<file path="src/rtl/ring_pkg.sv">
`default_nettype none
// +-----------------------------------------------------------------------------+
// | ring_pkg : slot-type codes, widths, slot record and FSM state encoding      |
// | Rev 1.0  : initial release                                                  |
// +-----------------------------------------------------------------------------+
package ring_pkg;

  localparam int RING_W = 32;
  localparam int CORE_W = 4;
  localparam int SLOT_W = 4;

  localparam logic [SLOT_W-1:0] SLOT_NULL    = 4'd7;
  localparam logic [SLOT_W-1:0] SLOT_TOKEN   = 4'd1;
  localparam logic [SLOT_W-1:0] SLOT_MESSAGE = 4'd8;

  localparam logic [1:0] ST_IDLE   = 2'd0;
  localparam logic [1:0] ST_INJECT = 2'd1;
  localparam logic [1:0] ST_HOLD   = 2'd2;

  typedef struct packed {
    logic [RING_W-1:0] data;
    logic [SLOT_W-1:0] slotType;
    logic [CORE_W-1:0] source;
  } slot_t;

endpackage
`default_nettype wire

</file>
<file path="src/rtl/ring_token_arbiter_if.sv">
`default_nettype none
// +-----------------------------------------------------------------------------+
// | ring_token_arbiter_if : requester-side bundle between clients and ring stop |
// | Rev 1.0  : initial release                                                  |
// +-----------------------------------------------------------------------------+
interface ring_token_arbiter_if
  import ring_pkg::*;
#(
  parameter int NREQ = 3
);
  logic [NREQ-1:0]        wantsToken;
  logic [NREQ-1:0]        acquireToken;
  logic [NREQ-1:0]        driveRing;
  logic [RING_W*NREQ-1:0] reqRingOut;
  logic [SLOT_W*NREQ-1:0] reqSlotType;
  logic [CORE_W*NREQ-1:0] reqSource;

  modport master (
    output wantsToken, driveRing, reqRingOut, reqSlotType, reqSource,
    input  acquireToken
  );

  modport slave (
    input  wantsToken, driveRing, reqRingOut, reqSlotType, reqSource,
    output acquireToken
  );
endinterface
`default_nettype wire

</file>
<file path="src/rtl/rr_arbiter.sv">
`default_nettype none
// +-----------------------------------------------------------------------------+
// | rr_arbiter : combinational round-robin picker, first request at/after ptr   |
// | Rev 1.0  : initial release                                                  |
// +-----------------------------------------------------------------------------+
module rr_arbiter #(
  parameter int N    = 3,
  parameter int IDXW = $clog2(N)
) (
  input  logic [N-1:0]    req,
  input  logic [IDXW-1:0] ptr,
  output logic [N-1:0]    gnt,
  output logic [IDXW-1:0] idx,
  output logic            any
);

  // Scan from the farthest offset back to ptr so the nearest request wins last.
  always_comb begin
    int j;
    j   = 0;
    gnt = '0;
    idx = '0;
    any = 1'b0;
    for (int k = N - 1; k >= 0; k--) begin
      j = int'(ptr) + k;
      if (j >= N) j = j - N;
      if (req[j]) begin
        gnt    = '0;
        gnt[j] = 1'b1;
        idx    = IDXW'(j);
        any    = 1'b1;
      end
    end
  end

endmodule
`default_nettype wire

</file>
<file path="src/rtl/ring_token_arbiter.sv">
`default_nettype none
// +-----------------------------------------------------------------------------+
// | ring_token_arbiter : ring stop sharing one token among NREQ local clients   |
// | Optional RING_ARB_STATS_EN adds grantCount / waitMax statistics outputs.    |
// | Rev 1.0  : initial release                                                  |
// +-----------------------------------------------------------------------------+
module ring_token_arbiter
  import ring_pkg::*;
#(
  parameter int NREQ       = 3,
  parameter int TOKEN_CORE = 1
) (
  input  wire logic              clock,
  input  wire logic              reset,
  input  wire logic [CORE_W-1:0] whichCore,
  input  wire logic [RING_W-1:0] RingIn,
  input  wire logic [SLOT_W-1:0] SlotTypeIn,
  input  wire logic [CORE_W-1:0] SourceIn,
  output logic      [RING_W-1:0] RingOut,
  output logic      [SLOT_W-1:0] SlotTypeOut,
  output logic      [CORE_W-1:0] SourceOut,
  output logic                   protoErr,
`ifdef RING_ARB_STATS_EN
  output logic [16*NREQ-1:0]     grantCount,
  output logic [15:0]            waitMax,
`endif
  ring_token_arbiter_if.slave    reqBus
);

  localparam int IDXW = $clog2(NREQ);

  logic [1:0]      r_state;
  logic [IDXW-1:0] r_rrPtr;
  logic [IDXW-1:0] r_holder;
  slot_t           r_slot;
  logic            r_protoErr;

  logic [NREQ-1:0] w_gnt;
  logic [IDXW-1:0] w_gntIdx;
  logic            w_anyReq;
  logic            w_grant;
  logic            w_grantDrive;
  logic            w_holderDrive;
  slot_t           w_inSlot;
  slot_t           w_tokenSlot;
  slot_t           w_grantSlot;
  slot_t           w_holderSlot;

  logic [1:0]      w_nextState;
  slot_t           w_nextSlot;
  logic [IDXW-1:0] w_nextPtr;
  logic [IDXW-1:0] w_nextHolder;
  logic            w_setErr;

  rr_arbiter #(.N(NREQ), .IDXW(IDXW)) u_rr (
    .req (reqBus.wantsToken),
    .ptr (r_rrPtr),
    .gnt (w_gnt),
    .idx (w_gntIdx),
    .any (w_anyReq)
  );

  assign w_grant = !reset && (r_state == ST_IDLE) && (SlotTypeIn == SLOT_TOKEN) && w_anyReq;
  assign reqBus.acquireToken = w_grant ? w_gnt : '0;

  assign w_grantDrive  = reqBus.driveRing[w_gntIdx];
  assign w_holderDrive = reqBus.driveRing[r_holder];

  assign w_inSlot    = '{data: RingIn, slotType: SlotTypeIn, source: SourceIn};
  assign w_tokenSlot = '{data: '0, slotType: SLOT_TOKEN, source: whichCore};

  assign w_grantSlot = '{
    data:     reqBus.reqRingOut[RING_W*w_gntIdx +: RING_W],
    slotType: reqBus.reqSlotType[SLOT_W*w_gntIdx +: SLOT_W],
    source:   reqBus.reqSource[CORE_W*w_gntIdx +: CORE_W]
  };
  assign w_holderSlot = '{
    data:     reqBus.reqRingOut[RING_W*r_holder +: RING_W],
    slotType: reqBus.reqSlotType[SLOT_W*r_holder +: SLOT_W],
    source:   reqBus.reqSource[CORE_W*r_holder +: CORE_W]
  };

  always_comb begin
    w_nextState  = r_state;
    w_nextSlot   = r_slot;
    w_nextPtr    = r_rrPtr;
    w_nextHolder = r_holder;
    w_setErr     = 1'b0;
    case (r_state)
      ST_INJECT: begin
        w_nextSlot  = w_tokenSlot;
        w_nextState = ST_IDLE;
      end
      ST_HOLD: begin
        // Upstream traffic has nowhere to go while we own the ring.
        w_setErr = (SlotTypeIn != SLOT_NULL);
        if (w_holderDrive) begin
          w_nextSlot = w_holderSlot;
        end else begin
          w_nextSlot  = w_tokenSlot;
          w_nextPtr   = (r_holder == IDXW'(NREQ - 1)) ? '0 : r_holder + 1'b1;
          w_nextState = ST_IDLE;
        end
      end
      default: begin
        w_nextSlot = w_inSlot;
        // A grantee that is not driving leaves the Token passing through.
        if (w_grant && w_grantDrive) begin
          w_nextSlot   = w_grantSlot;
          w_nextHolder = w_gntIdx;
          w_nextState  = ST_HOLD;
        end
      end
    endcase
  end

  always_ff @(posedge clock) begin
    if (reset) begin
      r_state    <= (whichCore == CORE_W'(TOKEN_CORE)) ? ST_INJECT : ST_IDLE;
      r_slot     <= '{data: '0, slotType: SLOT_NULL, source: '0};
      r_rrPtr    <= '0;
      r_holder   <= '0;
      r_protoErr <= 1'b0;
    end else begin
      r_state    <= w_nextState;
      r_slot     <= w_nextSlot;
      r_rrPtr    <= w_nextPtr;
      r_holder   <= w_nextHolder;
      r_protoErr <= r_protoErr | w_setErr;
    end
  end

  assign RingOut     = r_slot.data;
  assign SlotTypeOut = r_slot.slotType;
  assign SourceOut   = r_slot.source;
  assign protoErr    = r_protoErr;

`ifdef RING_ARB_STATS_EN
  logic [15:0] r_grantCnt [NREQ];
  logic [15:0] r_waitCnt  [NREQ];
  logic [15:0] r_waitMax;

  // waitCnt counts cycles wantsToken was held without a grant; sampled at grant.
  always_ff @(posedge clock) begin
    if (reset) begin
      for (int i = 0; i < NREQ; i++) begin
        r_grantCnt[i] <= '0;
        r_waitCnt[i]  <= '0;
      end
      r_waitMax <= '0;
    end else begin
      for (int i = 0; i < NREQ; i++) begin
        if (reqBus.acquireToken[i]) begin
          if (r_grantCnt[i] != 16'hFFFF) r_grantCnt[i] <= r_grantCnt[i] + 16'd1;
          if (r_waitCnt[i] > r_waitMax) r_waitMax <= r_waitCnt[i];
          r_waitCnt[i] <= '0;
        end else if (reqBus.wantsToken[i]) begin
          if (r_waitCnt[i] != 16'hFFFF) r_waitCnt[i] <= r_waitCnt[i] + 16'd1;
        end else begin
          r_waitCnt[i] <= '0;
        end
      end
    end
  end

  for (genvar gi = 0; gi < NREQ; gi++) begin : g_statOut
    assign grantCount[16*gi +: 16] = r_grantCnt[gi];
  end
  assign waitMax = r_waitMax;
`endif

endmodule
`default_nettype wire

</file>
<file path="src/flat_wrapper.sv">
// flat-port wrapper written by rule: the top's interface ports become plain ports
module ring_token_arbiter_flat import ring_pkg::*;
#(
  parameter int NREQ       = 3,
  parameter int TOKEN_CORE = 1
)
  (clock, reset, whichCore, RingIn, SlotTypeIn, SourceIn, RingOut, SlotTypeOut, SourceOut, protoErr, reqBus_wantsToken, reqBus_driveRing, reqBus_reqRingOut, reqBus_reqSlotType, reqBus_reqSource, reqBus_acquireToken);
  ring_token_arbiter_if #(.NREQ(NREQ)) reqBus_i ();
  input  wire logic clock;
  input  wire logic reset;
  input  wire logic [CORE_W-1:0] whichCore;
  input  wire logic [RING_W-1:0] RingIn;
  input  wire logic [SLOT_W-1:0] SlotTypeIn;
  input  wire logic [CORE_W-1:0] SourceIn;
  output logic      [RING_W-1:0] RingOut;
  output logic      [SLOT_W-1:0] SlotTypeOut;
  output logic      [CORE_W-1:0] SourceOut;
  output logic protoErr;
  input wire logic [$bits(reqBus_i.wantsToken)-1:0] reqBus_wantsToken;
  input wire logic [$bits(reqBus_i.driveRing)-1:0] reqBus_driveRing;
  input wire logic [$bits(reqBus_i.reqRingOut)-1:0] reqBus_reqRingOut;
  input wire logic [$bits(reqBus_i.reqSlotType)-1:0] reqBus_reqSlotType;
  input wire logic [$bits(reqBus_i.reqSource)-1:0] reqBus_reqSource;
  output wire logic [$bits(reqBus_i.acquireToken)-1:0] reqBus_acquireToken;
  assign reqBus_i.wantsToken = reqBus_wantsToken;
  assign reqBus_i.driveRing = reqBus_driveRing;
  assign reqBus_i.reqRingOut = reqBus_reqRingOut;
  assign reqBus_i.reqSlotType = reqBus_reqSlotType;
  assign reqBus_i.reqSource = reqBus_reqSource;
  assign reqBus_acquireToken = reqBus_i.acquireToken;
  ring_token_arbiter #(.NREQ(NREQ), .TOKEN_CORE(TOKEN_CORE)) u_core (.clock(clock), .reset(reset), .whichCore(whichCore), .RingIn(RingIn), .SlotTypeIn(SlotTypeIn), .SourceIn(SourceIn), .RingOut(RingOut), .SlotTypeOut(SlotTypeOut), .SourceOut(SourceOut), .protoErr(protoErr), .reqBus(reqBus_i));
endmodule
</file>
<file path="config.mk">
export PLATFORM = ihp-sg13g2
export DESIGN_NAME = ring_token_arbiter_flat
export DESIGN_NICKNAME = d
export VERILOG_FILES = /design/src/rtl/ring_pkg.sv /design/src/rtl/ring_token_arbiter_if.sv /design/src/rtl/rr_arbiter.sv /design/src/rtl/ring_token_arbiter.sv /design/src/flat_wrapper.sv
export SDC_FILE = /design/constraint.sdc
export NUM_CORES = 1
export LEC_CHECK = 0
export BUFFER_PORTS_ARGS = -buffer_cell sg13g2_buf_4
export CAP_MARGIN = 10
export CORE_UTILIZATION = 41
export DETAILED_ROUTE_END_ITERATION = 10
export GPL_TIMING_DRIVEN = 0
export PLACE_DENSITY = 0.7
export SYNTH_ARGS = -nofsm -noshare
export SYNTH_HDL_FRONTEND = slang
export SYNTH_SLANG_ARGS = --single-unit
</file>
<file path="constraint.sdc">
create_clock -name clock -period 3.9 [get_ports clock]
set_input_delay 0.39 -clock clock [delete_from_list [all_inputs] [get_ports clock]]
set_output_delay 0.39 -clock clock [all_outputs]
set_load 0.05 [all_outputs]
</file>
# == After elaboration in Yosys (flattened, before gate mapping) ==
# Index checks and enable logic that the tools add are counted.
# totals
regBits,47
input_bits,172
out_inout_bits,44
elab_cells,96
# op_classes
add_sub_neg,6
order_cmp,11
n_eq_ne,7
shift,6
mux,42
n_bitwise,3
n_reduce_logical,14
# ops
cell,n
$shiftx A96 B8 Y32,2
$ge A32 B1 Y1 const B,3
$lt A32 B4 Y1 const B,3
$mux W32,3
$mux W40,2
$pmux W40 S2,1
$shiftx A12 B5 Y4,4
$ge A32 B3 Y1 const B,1
$sub A32 B3 Y32 const B,1
$mux W1,16
$mux W2,7
$mux W3,4
$bmux W1 S2,5
$eq A4 B1 Y1 const B,2
$logic_and A1 B1 Y1,7
$demux W1 S2,3
$lt A2 B3 Y1 const B,2
$reduce_and A2 Y1,3
$eq A2 B2 Y1 const B,2
$ne A4 B3 Y1 const B,1
$pmux W2 S2,1
$reduce_bool A4 Y1,1
$sub A3 B2 Y4 const B,1
$add A2 B1 Y3 const B,1
other kinds (12),13

# == Logic depth before layout (Yosys ltp) ==
# Gate-level depths: netlist of run 1.
# logic_depth
depth_word,15
depth_mapped,10

# == By module ==
# From an unflattened synthesis of run 1, not the netlist that was laid out.
# unflattened
hier_cells,514
hier_area_um2,7561.5
# by_module_without_submodules
module,instances,cells_per_inst,area_each_um2,seq_area_each_um2
ring_token_arbiter,1,501,7449.1,2302.5
rr_arbiter,1,13,112.5,0.0

# == Worst setup path after synthesis of run 1 ==
# OpenSTA, ideal clock, no wires.
# synth_timing
kind,in2out
from,in reqBus_wantsToken[0]
to,out reqBus_acquireToken[2]
arrival_time_ns,1.241
slack_ns,2.269
path_stages,6
path_buffers,3
path_cell_list,buf_4 > a21o_1 > a21o_1 > buf_2 > buf_1 > nor2_1
# synth_via
elab_chain_cells,8
# synth_rtl
element,line_no,rtl
"start, declared",flat_wrapper.sv:19,input wire logic [$bits(reqBus_i.wantsToken)-1:0] reqBus_wantsToken;
$bmux W1 S2,rr_arbiter.sv:27,if (req[j]) begin
$mux W1 (implied by the code) (2 in series),rr_arbiter.sv:27,
$mux W1 (3 in series),rr_arbiter.sv:27,
$logic_and A1 B1 Y1,ring_token_arbiter.sv:63,assign w_grant = !reset && (r_state == ST_IDLE) && (SlotTypeIn == SLOT_TOKEN) && w_anyReq;
$mux W3 (*),ring_token_arbiter.sv:64,assign reqBus.acquireToken = w_grant ? w_gnt : '0;
"end, declared",flat_wrapper.sv:24,output wire logic [$bits(reqBus_i.acquireToken)-1:0] reqBus_acquireToken;
# Every way passes the cells marked *; elsewhere a longest branch is shown, timed or not. The select of a mux whose other input is x is not followed.

# == Worst setup path after layout of run 1 ==
# layout_timing
from,reg u_core.r_rrPtr[1]
to,out reqBus_acquireToken[2]
# layout_via
elab_chain_cells,11
# layout_rtl
element,line_no,rtl
"start, declared",ring_token_arbiter.sv:33,logic [IDXW-1:0] r_rrPtr;
"start signal, assigned",ring_token_arbiter.sv:127,r_rrPtr <= w_nextPtr;
$add A2 B2 Y3,rr_arbiter.sv:25,j = int'(ptr) + k;
$sub A32 B3 Y32 / $ge A32 B3 Y1 (equally long branches),rr_arbiter.sv:26,if (j >= N) j = j - N;
$mux W32,rr_arbiter.sv:26,
"$ge A32 B1 Y1 (implied by the code), or another cell as far along",rr_arbiter.sv:29,gnt[j] = 1'b1;
$logic_and A1 B1 Y1 (implied by the code) / $mux W1 (equally long branches),"rr_arbiter.sv:29, rr_arbiter.sv:27",
"$mux W1, on equally long branches","rr_arbiter.sv:29, rr_arbiter.sv:27",
$demux W1 S2 / $mux W1 (equally long branches),"rr_arbiter.sv:29, rr_arbiter.sv:27",
$mux W3 / $mux W1 (equally long branches) (2 in series),rr_arbiter.sv:27,
$mux W3 / $logic_and A1 B1 Y1 (equally long branches),"rr_arbiter.sv:27, ring_token_arbiter.sv:63",
$mux W3 (*),ring_token_arbiter.sv:64,
# Marked as above.

==> impl_metrics.json, run 1 <==
{
  "mostFrequentLayoutCells": "226 x buf_4, 91 x nand2b_1, 75 x buf_1",
  "drt-initial-drc-count": 334,
  "coreArea_mm2": 0.0178,
  "antenna_found_initial": 0,
  "final_common_cell": "buf_4",
  "crit_type": "reg -> out",
  "die_area_mm2": 0.0289,
  "drv_fanout": 0,
  "rrSetupSlack_ns": 1.96,
  "ys_types": 28,
  "clock-sinks": 47,
  "finalCoreUtilization": 0.639,
  "hold_end": "u_core.protoErr",
  "grt-ovfl-total": 0,
  "ios": 216,
  "synth_seq_cells": 47,
  "grt_use_total": 0.125,
  "whs_ns": 0.298,
  "io_buffer_count": 213,
  "max-slew-margin-rel": 0.831,
  "worstMarginPinSlew_ns": 0.424,
  "ys_warn_count": 1,
  "die_w_um": 170,
  "num_vias": 5147,
  "cts_setup_buffers": 0,
  "max_cap_viol_count": 0,
  "ir_drop_mv": 4.72,
  "pwr_density_cell_mw_per_mm2": 107,
  "r2r_start": "u_core.r_holder[1]",
  "cts_hold_buffers": 0,
  "hold_violations": 0,
  "wl_per_cell_um": 31.8,
  "required_ns": 3.51,
  "syn_avg_cell_area_um2": 13.8,
  "r2r_cells": 10,
  "pre_cts_slack_ns": 1.76,
  "clock_latency_ns": 0.24,
  "skew_ns": 0.0107,
  "outcome": "finished clean",
  "worst_setup_path_start_kind": "flip-flop",
  "gp_congestion": 0.561,
  "cts_tree": "built",
  "worst_hold_path_type": "reg -> reg",
  "cts_max_level": 3,
  "reg2reg_to": "u_core.RingOut[10]",
  "finalSetupViolations": 0,
  "numCtsBuffers": 9,
  "path_clk_slew_ns": 0.05,
  "nFillCells": 976,
  "grt_max_degree": 9,
  "drc_errors": 0,
  "num_antenna_cells": 0,
  "cp-end-kind": "primary output",
  "vias_per_cell": 6.03,
  "initial_core_util": 0.421,
  "crit_path_max_fanout": 8,
  "fin_nets": 1027,
  "drive_gt1_frac": 0.289,
  "hpwl_um": 22900,
  "num_rows": 35,
  "min_delay_path_depth": 2,
  "clock_tree.buffer_depth": 2,
  "min_from": "u_core.protoErr",
  "die_h_um": 170,
  "cp.arrival_ns": 1.58,
  "taps": 0,
  "grt_pass1_wl_um": 39700,
  "ys_seq_area_frac": 0.308,
  "netlist_instances": 542,
  "drtPass1Iterations": 5,
  "rsz0062_at_grt": "false",
  "worst_slack_ns": 1.93,
  "routed_wl_um": 27200,
  "setup_tns_ns": 0,
  "ant_nets": 0,
  "drv_slew": 0,
  "finalCritPeriodShare": 0.506,
  "grt_pass1_vias": 5199,
  "cts_resized": 0,
  "area_delta_synth_final_pct": 51.7,
  "fin_crit_ns": 1.97,
  "cellLeakagePower_nw": 487,
  "fmax_mhz": 506,
  "syn_area_mm2": 0.00749,
  "root_buffer": "buf_4"
}
==> kinds of logic after synthesis <==
| kind of cell | after synthesis | synth area share |
|---|---|---|
| AND/OR/NAND/NOR | 294 | 0.360 |
| AO/OA/AOI/OAI | 82 | 0.117 |
| buffers and inverters | 62 | 0.0785 |
| multiplexers | 56 | 0.136 |
| flip-flops | 47 | 0.308 |
| other | 1 | 0.000970 |
==> state kept, by name (all words and copies together) (netlist names) <==
signal and flops:
u_core.RingOut 32, u_core.SlotTypeOut 4, u_core.SourceOut 4, u_core.r_holder 2, u_core.r_rrPtr 2, u_core.r_state 2, u_core.protoErr 1
==> worst max-delay path: stages (launching register included) <==
cell and delay [ns]:
dfrbpq_1 0.19, buf_8 0.08, nand2b_1 0.13, a21o_1 0.16, a21o_1 0.12, buf_2 0.11
buf_1 0.12, buf_1 0.19, nor2_1 0.10, buf_4 0.15
==> area by class of cell <==
cell class	instances	area, um^2	share of cell area
Tie cell	47	341	0.0300
Buffer	55	550	0.0484
Sequential cell	47	2300	0.203
Timing Repair Buffer	256	3400	0.300
Clock buffer	9	131	0.0115
Inverter	7	38.1	0.00335
Multi-Input combinational cell	432	4590	0.404
Clock inverter	1	5.44	0.000479
==> layer usage <==
layer / wire length, um / up-vias / track usage
Metal3: 12300 / 211 / 0.200
Metal5: 0 / - / 0
Metal2: 13400 / 2386 / 0.306
Metal4: 1390 / 0 / 0.00394
Metal1: - / 2550 / -
==> worst max path at each step <==
stage,end,cells after the start,from,slack (ns)
after CTS,reqBus_acquireToken[2],9,u_core.r_rrPtr[1],1.94
after detailed placement,u_core.RingOut[23],11,reqBus_wantsToken[0],1.76
after global routing,u_core.RingOut[10],10,u_core.r_holder[1],1.81
final,reqBus_acquireToken[2],9,u_core.r_rrPtr[1],1.93
after floorplan,reqBus_acquireToken[2],6,reqBus_wantsToken[0],2.27
after global placement,u_core.SourceOut[1],10,SlotTypeIn[0],2.04
==> power breakdown <==
part,switching (mW),internal [mW]
Combinational,0.149,0.174
Clock,0.122,0.0861
Sequential,0.00560,0.677
==> cells in the mapped netlist <==
library cell	count	area [um^2]
nand2b_1	91	826
nand3_1	69	626
mux2_1	56	1020
dfrbpq_1	47	2300
a22oi_1	44	477
buf_1	32	232
nand4_1	29	316
or2_1	28	254
nand2_1	23	167
nor2b_1	14	127
a21oi_1	13	118
buf_2	13	118
nor2_1	13	94.3
o21ai_1	13	118
nor4_1	8	87.1
inv_1	7	38.1
a21o_1	6	76.2
a221oi_1	6	87.1
and2_1	6	54.4
buf_8	6	142
nor3_1	6	54.4
buf_4	4	58.1
nand3b_1	3	38.1
and3_2	1	12.7
and4_1	1	14.5
nor2_2	1	10.9
or3_1	1	12.7
tiehi	1	7.26
==> per-stage QoR <==
step	std cells	instance area, um^2	power (mW)
6_report	854	11400	1.21
5_1_grt	854	11400	1.26
4_1_cts	854	11400	1.22
3_5_place_dp	844	11200	1.01
3_3_place_gp	801	10900	0.998
2_1_floorplan	588	7820	0.840
Note: power is estimated with default switching activity, not from simulation.
==> inputs of run 2 (changes only) <==
- PLACE_DENSITY: 0.7 -> 0.73
- clock period: 3.9 -> 1.65 ns (I/O delays scaled with it)
==> impl_metrics.json, run 2 (synthesis results as in run 1) <==
{
  "cts_hold_buffers": 0,
  "worst_hold_path_type": "in -> reg",
  "cp.arrival_ns": 1.70,
  "grt_use_total": 0.119,
  "initial_core_util": 0.421,
  "crit_type": "reg -> reg",
  "max-slew-margin-rel": 0.885,
  "routed_wl_um": 26300,
  "final_common_cell": "buf_4",
  "fin_crit_ns": 1.58,
  "mostFrequentLayoutCells": "243 x buf_4, 90 x nand2b_1, 69 x nand3_1",
  "routed.top_layer": "Metal5",
  "wl_metal2_um": 13300,
  "max_cap_viol_count": 0,
  "internal_power_mw": 2.22,
  "num_vias": 5163,
  "path_clk_slew_ns": 0.05,
  "route.metal4.wl_um": 865,
  "post-place-cells": 844,
  "drv_fanout": 0,
  "antenna_found_initial": 0,
  "hpwl_um": 21900,
  "die_area_mm2": 0.0289,
  "finalPower_mw": 2.88,
  "taps": 0,
  "root_buffer": "buf_4",
  "worst_setup_path_start_kind": "flip-flop",
  "nFillCells": 924,
  "cp-end-kind": "flip-flop",
  "fmax_mhz": 631,
  "num_rows": 35,
  "cts_tree": "built",
  "ios": 216,
  "regArea_mm2": 0.00230,
  "finalCritPeriodShare": 0.960,
  "drtPass1Iterations": 5,
  "vias_per_cell": 5.96,
  "crit_path_max_fanout": 8,
  "switching_share": 0.226,
  "clock_latency_ns": 0.23,
  "rrSetupSlack_ns": 0.07,
  "seqPwrFrac": 0.561,
  "ant_nets": 0,
  "coreArea_mm2": 0.0178,
  "grt_pass1_wl_um": 38000,
  "cellLeakagePower_nw": 478,
  "io_buffer_count": 213,
  "finalSetupViolations": 0,
  "numCtsBuffers": 9,
  "largest_reg_flops": 32,
  "die_w_um": 170,
  "wl_per_cell_um": 30.4,
  "grt-ovfl-total": 0,
  "outcome": "finished clean",
  "die_h_um": 170,
  "drc_errors": 0,
  "grt_max_degree": 9,
  "cts_max_level": 3,
  "ir_drop_mv": 4.57,
  "gp_congestion": 0.575,
  "grt_pass1_vias": 5166,
  "num_antenna_cells": 0,
  "worstMarginPinSlew_ns": 0.288,
  "area_delta_synth_final_pct": 56.7,
  "fin_nets": 1039,
  "p_comb_frac": 0.269,
  "pwr_density_cell_mw_per_mm2": 245,
  "required_ns": 1.77,
  "skew_ns": 0.00655,
  "drt-initial-drc-count": 277,
  "drive_gt1_frac": 0.324,
  "pwr-share-clk": 0.170,
  "power_switching_mw": 0.651,
  "dr_wl_metal3_um": 12200,
  "clock_tree.buffer_depth": 2,
  "drv_slew": 0,
  "multi_input_area_mm2": 0.00463,
  "hold_violations": 0,
  "clock-sinks": 47,
  "final_cells": 866
}
-- run 2: path summary, 6_finish.rpt --
kind,endpoint,start,depth (start not counted)
worst max-delay path,u_core.RingOut[4],u_core.r_holder[1],10
worst max register to register,u_core.RingOut[4],u_core.r_holder[1],10
worst min-delay path,u_core.SlotTypeOut[0],SlotTypeIn[0],3
worst min register to register,u_core.protoErr,u_core.protoErr,2
-- run 2: what timing repair did --
item	in CTS	in global routing
resized for setup	26	38
setup endpoints to repair	42	43
hold endpoints to repair	0	0
pin swaps	1	6
setup buffers	3	11
-- run 2: per-stage QoR --
step                      cell area [um^2]  setup WS [ns]  setup TNS [ns]   util  hold WS (ns)
after detailed placement             11200         -0.280           -6.97  0.631         0.291
after global placement               10900         0.0744               0  0.614         0.284
after CTS                            11500       -0.00291        -0.00291  0.644        0.0983
final                                11700         0.0662               0  0.660         0.118
after global routing                 11700        -0.0321         -0.0341  0.660        0.0987
after floorplan                       7820          0.305               0      -         0.272
-- run 2: critical path, stage by stage, from the launching register on --
cell,delay [ns]
dfrbpq_1,0.18
buf_2,0.11
buf_4,0.14
buf_2,0.12
buf_4,0.14
buf_1,0.13
buf_4,0.16
mux2_1,0.19
a22oi_1,0.12
nand2b_1,0.10
nand3_1,0.07
-- run 2: cell type report --
type,count,share of cell area
multi-input combinational,432,0.395
timing repair buffer,270,0.317
sequential,47,0.196
tie,47,0.0291
buffer,53,0.0478
inverter,7,0.00325
clock inverter,1,0.000464
clock buffer,9,0.0111
-- run 2: power by group through the flow --
stage          clock network (mW)  logic (mW)  registers (mW)
6_report                    0.489       0.773            1.61
5_1_grt                     0.549       0.822            1.61
4_1_cts                     0.508       0.757            1.61
3_5_place_dp                    0       0.751            1.63
3_3_place_gp                    0       0.724            1.63
2_1_floorplan                   0       0.251            1.74
-- run 2: metal layers --
metal   track usage  up-vias
Metal1            -     2576
Metal2        0.286     2419
Metal3        0.197      166
Metal4      0.00221        2
Metal5            0        -
==> inputs of run 3 (changes only) <==
- BUFFER_PORTS_ARGS: -buffer_cell sg13g2_buf_4 -> -buffer_cell sg13g2_buf_2
==> impl_metrics.json, run 3 (synthesis results as in run 1) <==
{
  "reg2reg_to": "u_core.RingOut[10]",
  "fin_area_mm2": 0.0105,
  "wl_per_cell_um": 30.5,
  "grt-ovfl-total": 0,
  "ios": 216,
  "nFillCells": 1026,
  "drtPass1Iterations": 5,
  "finalSetupViolations": 0,
  "routed.top_layer": "Metal4",
  "finalCoreUtilization": 0.592,
  "wl_metal2_um": 13100,
  "ir_drop_mv": 4.18,
  "outcome": "finished clean",
  "num_vias": 5166,
  "hold_end": "u_core.RingOut[31]",
  "p_comb_frac": 0.240,
  "required_ns": 1.75,
  "crit_chain": "buf_2 > buf_4 > buf_2 > buf_4 > buf_1 > buf_4 > mux2_1 > a22oi_1 > nand2b_1 > nand3_1",
  "final_common_cell": "buf_2",
  "worst_hold_path_type": "in -> reg",
  "dr_wl_metal3_um": 12000,
  "clock_tree.buffer_depth": 2,
  "cts_tree": "built",
  "cp_top_family": "buffers and inverters",
  "io_buffer_count": 213,
  "grt_max_degree": 9,
  "min_delay_path_depth": 3,
  "switching_share": 0.231,
  "fin_crit_ns": 1.59,
  "die_h_um": 170,
  "mostFrequentLayoutCells": "233 x buf_2, 90 x nand2b_1, 69 x nand3_1",
  "cp_common_cell": "buf_4",
  "drv_fanout": 0,
  "root_buffer": "buf_4",
  "coreArea_mm2": 0.0178,
  "cp.arrival_ns": 1.69,
  "cp_slowest_cell": "dfrbpq_1",
  "cp-end-kind": "flip-flop",
  "max-slew-margin-rel": 0.891,
  "finalPower_mw": 2.75,
  "area_delta_synth_final_pct": 40.5,
  "pwr_density_cell_mw_per_mm2": 261,
  "clock-sinks": 47,
  "crit_type": "reg -> reg",
  "largest_reg_flops": 32,
  "hold_violations": 0,
  "worst_setup_path_start_kind": "flip-flop",
  "cellLeakagePower_nw": 515,
  "seqPwrFrac": 0.587,
  "grt_pass1_vias": 5099,
  "pwr-share-clk": 0.173,
  "num_rows": 35,
  "min_from": "RingIn[31]",
  "placed_area_mm2": 0.0101,
  "path_clk_slew_ns": 0.05,
  "hpwl_um": 22000,
  "drc_errors": 0,
  "die_w_um": 170,
  "grt_pass1_wl_um": 38200,
  "die_area_mm2": 0.0289,
  "cp-startpoint": "u_core.r_holder[1]",
  "r2r_cells": 10,
  "internal_power_mw": 2.11,
  "grt_use_total": 0.120,
  "num_antenna_cells": 0,
  "vias_per_cell": 5.97,
  "cpPeakStageDelay_ns": 0.18,
  "drt-initial-drc-count": 380,
  "drive_gt1_frac": 0.327,
  "fin_nets": 1038,
  "drv_slew": 0,
  "crit_path_max_fanout": 8,
  "rrSetupSlack_ns": 0.06,
  "max_cap_viol_count": 0,
  "taps": 0,
  "power_switching_mw": 0.635,
  "route.metal4.wl_um": 1320,
  "numCtsBuffers": 9,
  "worstMarginPinSlew_ns": 0.273,
  "fmax_mhz": 630,
  "cts_max_level": 3,
  "gp_congestion": 0.573,
  "clock_latency_ns": 0.24,
  "antenna_found_initial": 0,
  "r2r_start": "u_core.r_holder[1]",
  "routed_wl_um": 26400,
  "finalCritPeriodShare": 0.963,
  "critPathBufInv": 6,
  "skew_ns": 0.00958,
  "ant_nets": 0,
  "initial_core_util": 0.421
}
run 3: through the flow:
stage	hold WS [ns]	cells	TNS, ns	setup slack (ns)
after detailed placement	0.284	844	-7.41	-0.307
after CTS	0.106	858	0	0.00147
final	0.119	865	0	0.0616
after floorplan	0.272	588	0	0.305
after global routing	0.103	865	-0.117	-0.0201
after global placement	0.283	801	0	0.0769
run 3: area by class of cell:
cell class	instances	area, um^2	area share
Tie cell	47	341	0.0324
Multi-Input combinational cell	432	4630	0.440
Sequential cell	47	2300	0.219
Clock buffer	9	131	0.0124
Buffer	54	579	0.0550
Timing Repair Buffer	268	2490	0.237
Inverter	7	38.1	0.00362
Clock inverter	1	5.44	0.000518
run 3: worst max path at each step:
stage / end / cells after the start
2_1_floorplan: u_core.SlotTypeOut[3] / 10
6_report: u_core.RingOut[10] / 10
3_5_place_dp: u_core.RingOut[10] / 10
4_1_cts: u_core.RingOut[9] / 11
3_3_place_gp: u_core.RingOut[29] / 10
5_1_grt: u_core.RingOut[29] / 11
run 3: layer usage:
metal   GRT usage  vias to the layer above
Metal1          -                     2565
Metal2      0.294                     2370
Metal3      0.193                      231
Metal4    0.00410                        0
Metal5          0                        -
run 3: worst register-to-register path, stage delays in order (launching register included):
cell and delay [ns]:
dfrbpq_1 0.18, buf_2 0.11, buf_4 0.15, buf_2 0.12, buf_4 0.14, buf_1 0.13, buf_4 0.16, mux2_1 0.17
a22oi_1 0.10, nand2b_1 0.10, nand3_1 0.09
run 3: repair_timing:
action | in CTS | in global routing
pin swaps | 2 | 6
hold buffers | 0 | 0
gates cloned | 0 | 0
hold endpoints to repair | 0 | 0
gates resized for setup | 29 | 33
setup endpoints to repair | 43 | 44
setup buffers | 4 | 8
run 3: power by group through the flow:
stage               clock (mW)  combinational, mW  sequential (mW)
CTS                      0.486              0.645             1.61
global placement             0              0.607             1.63
detailed placement           0              0.639             1.63
floorplan                    0              0.251             1.74
finish                   0.474              0.661             1.61
global route             0.536              0.708             1.61
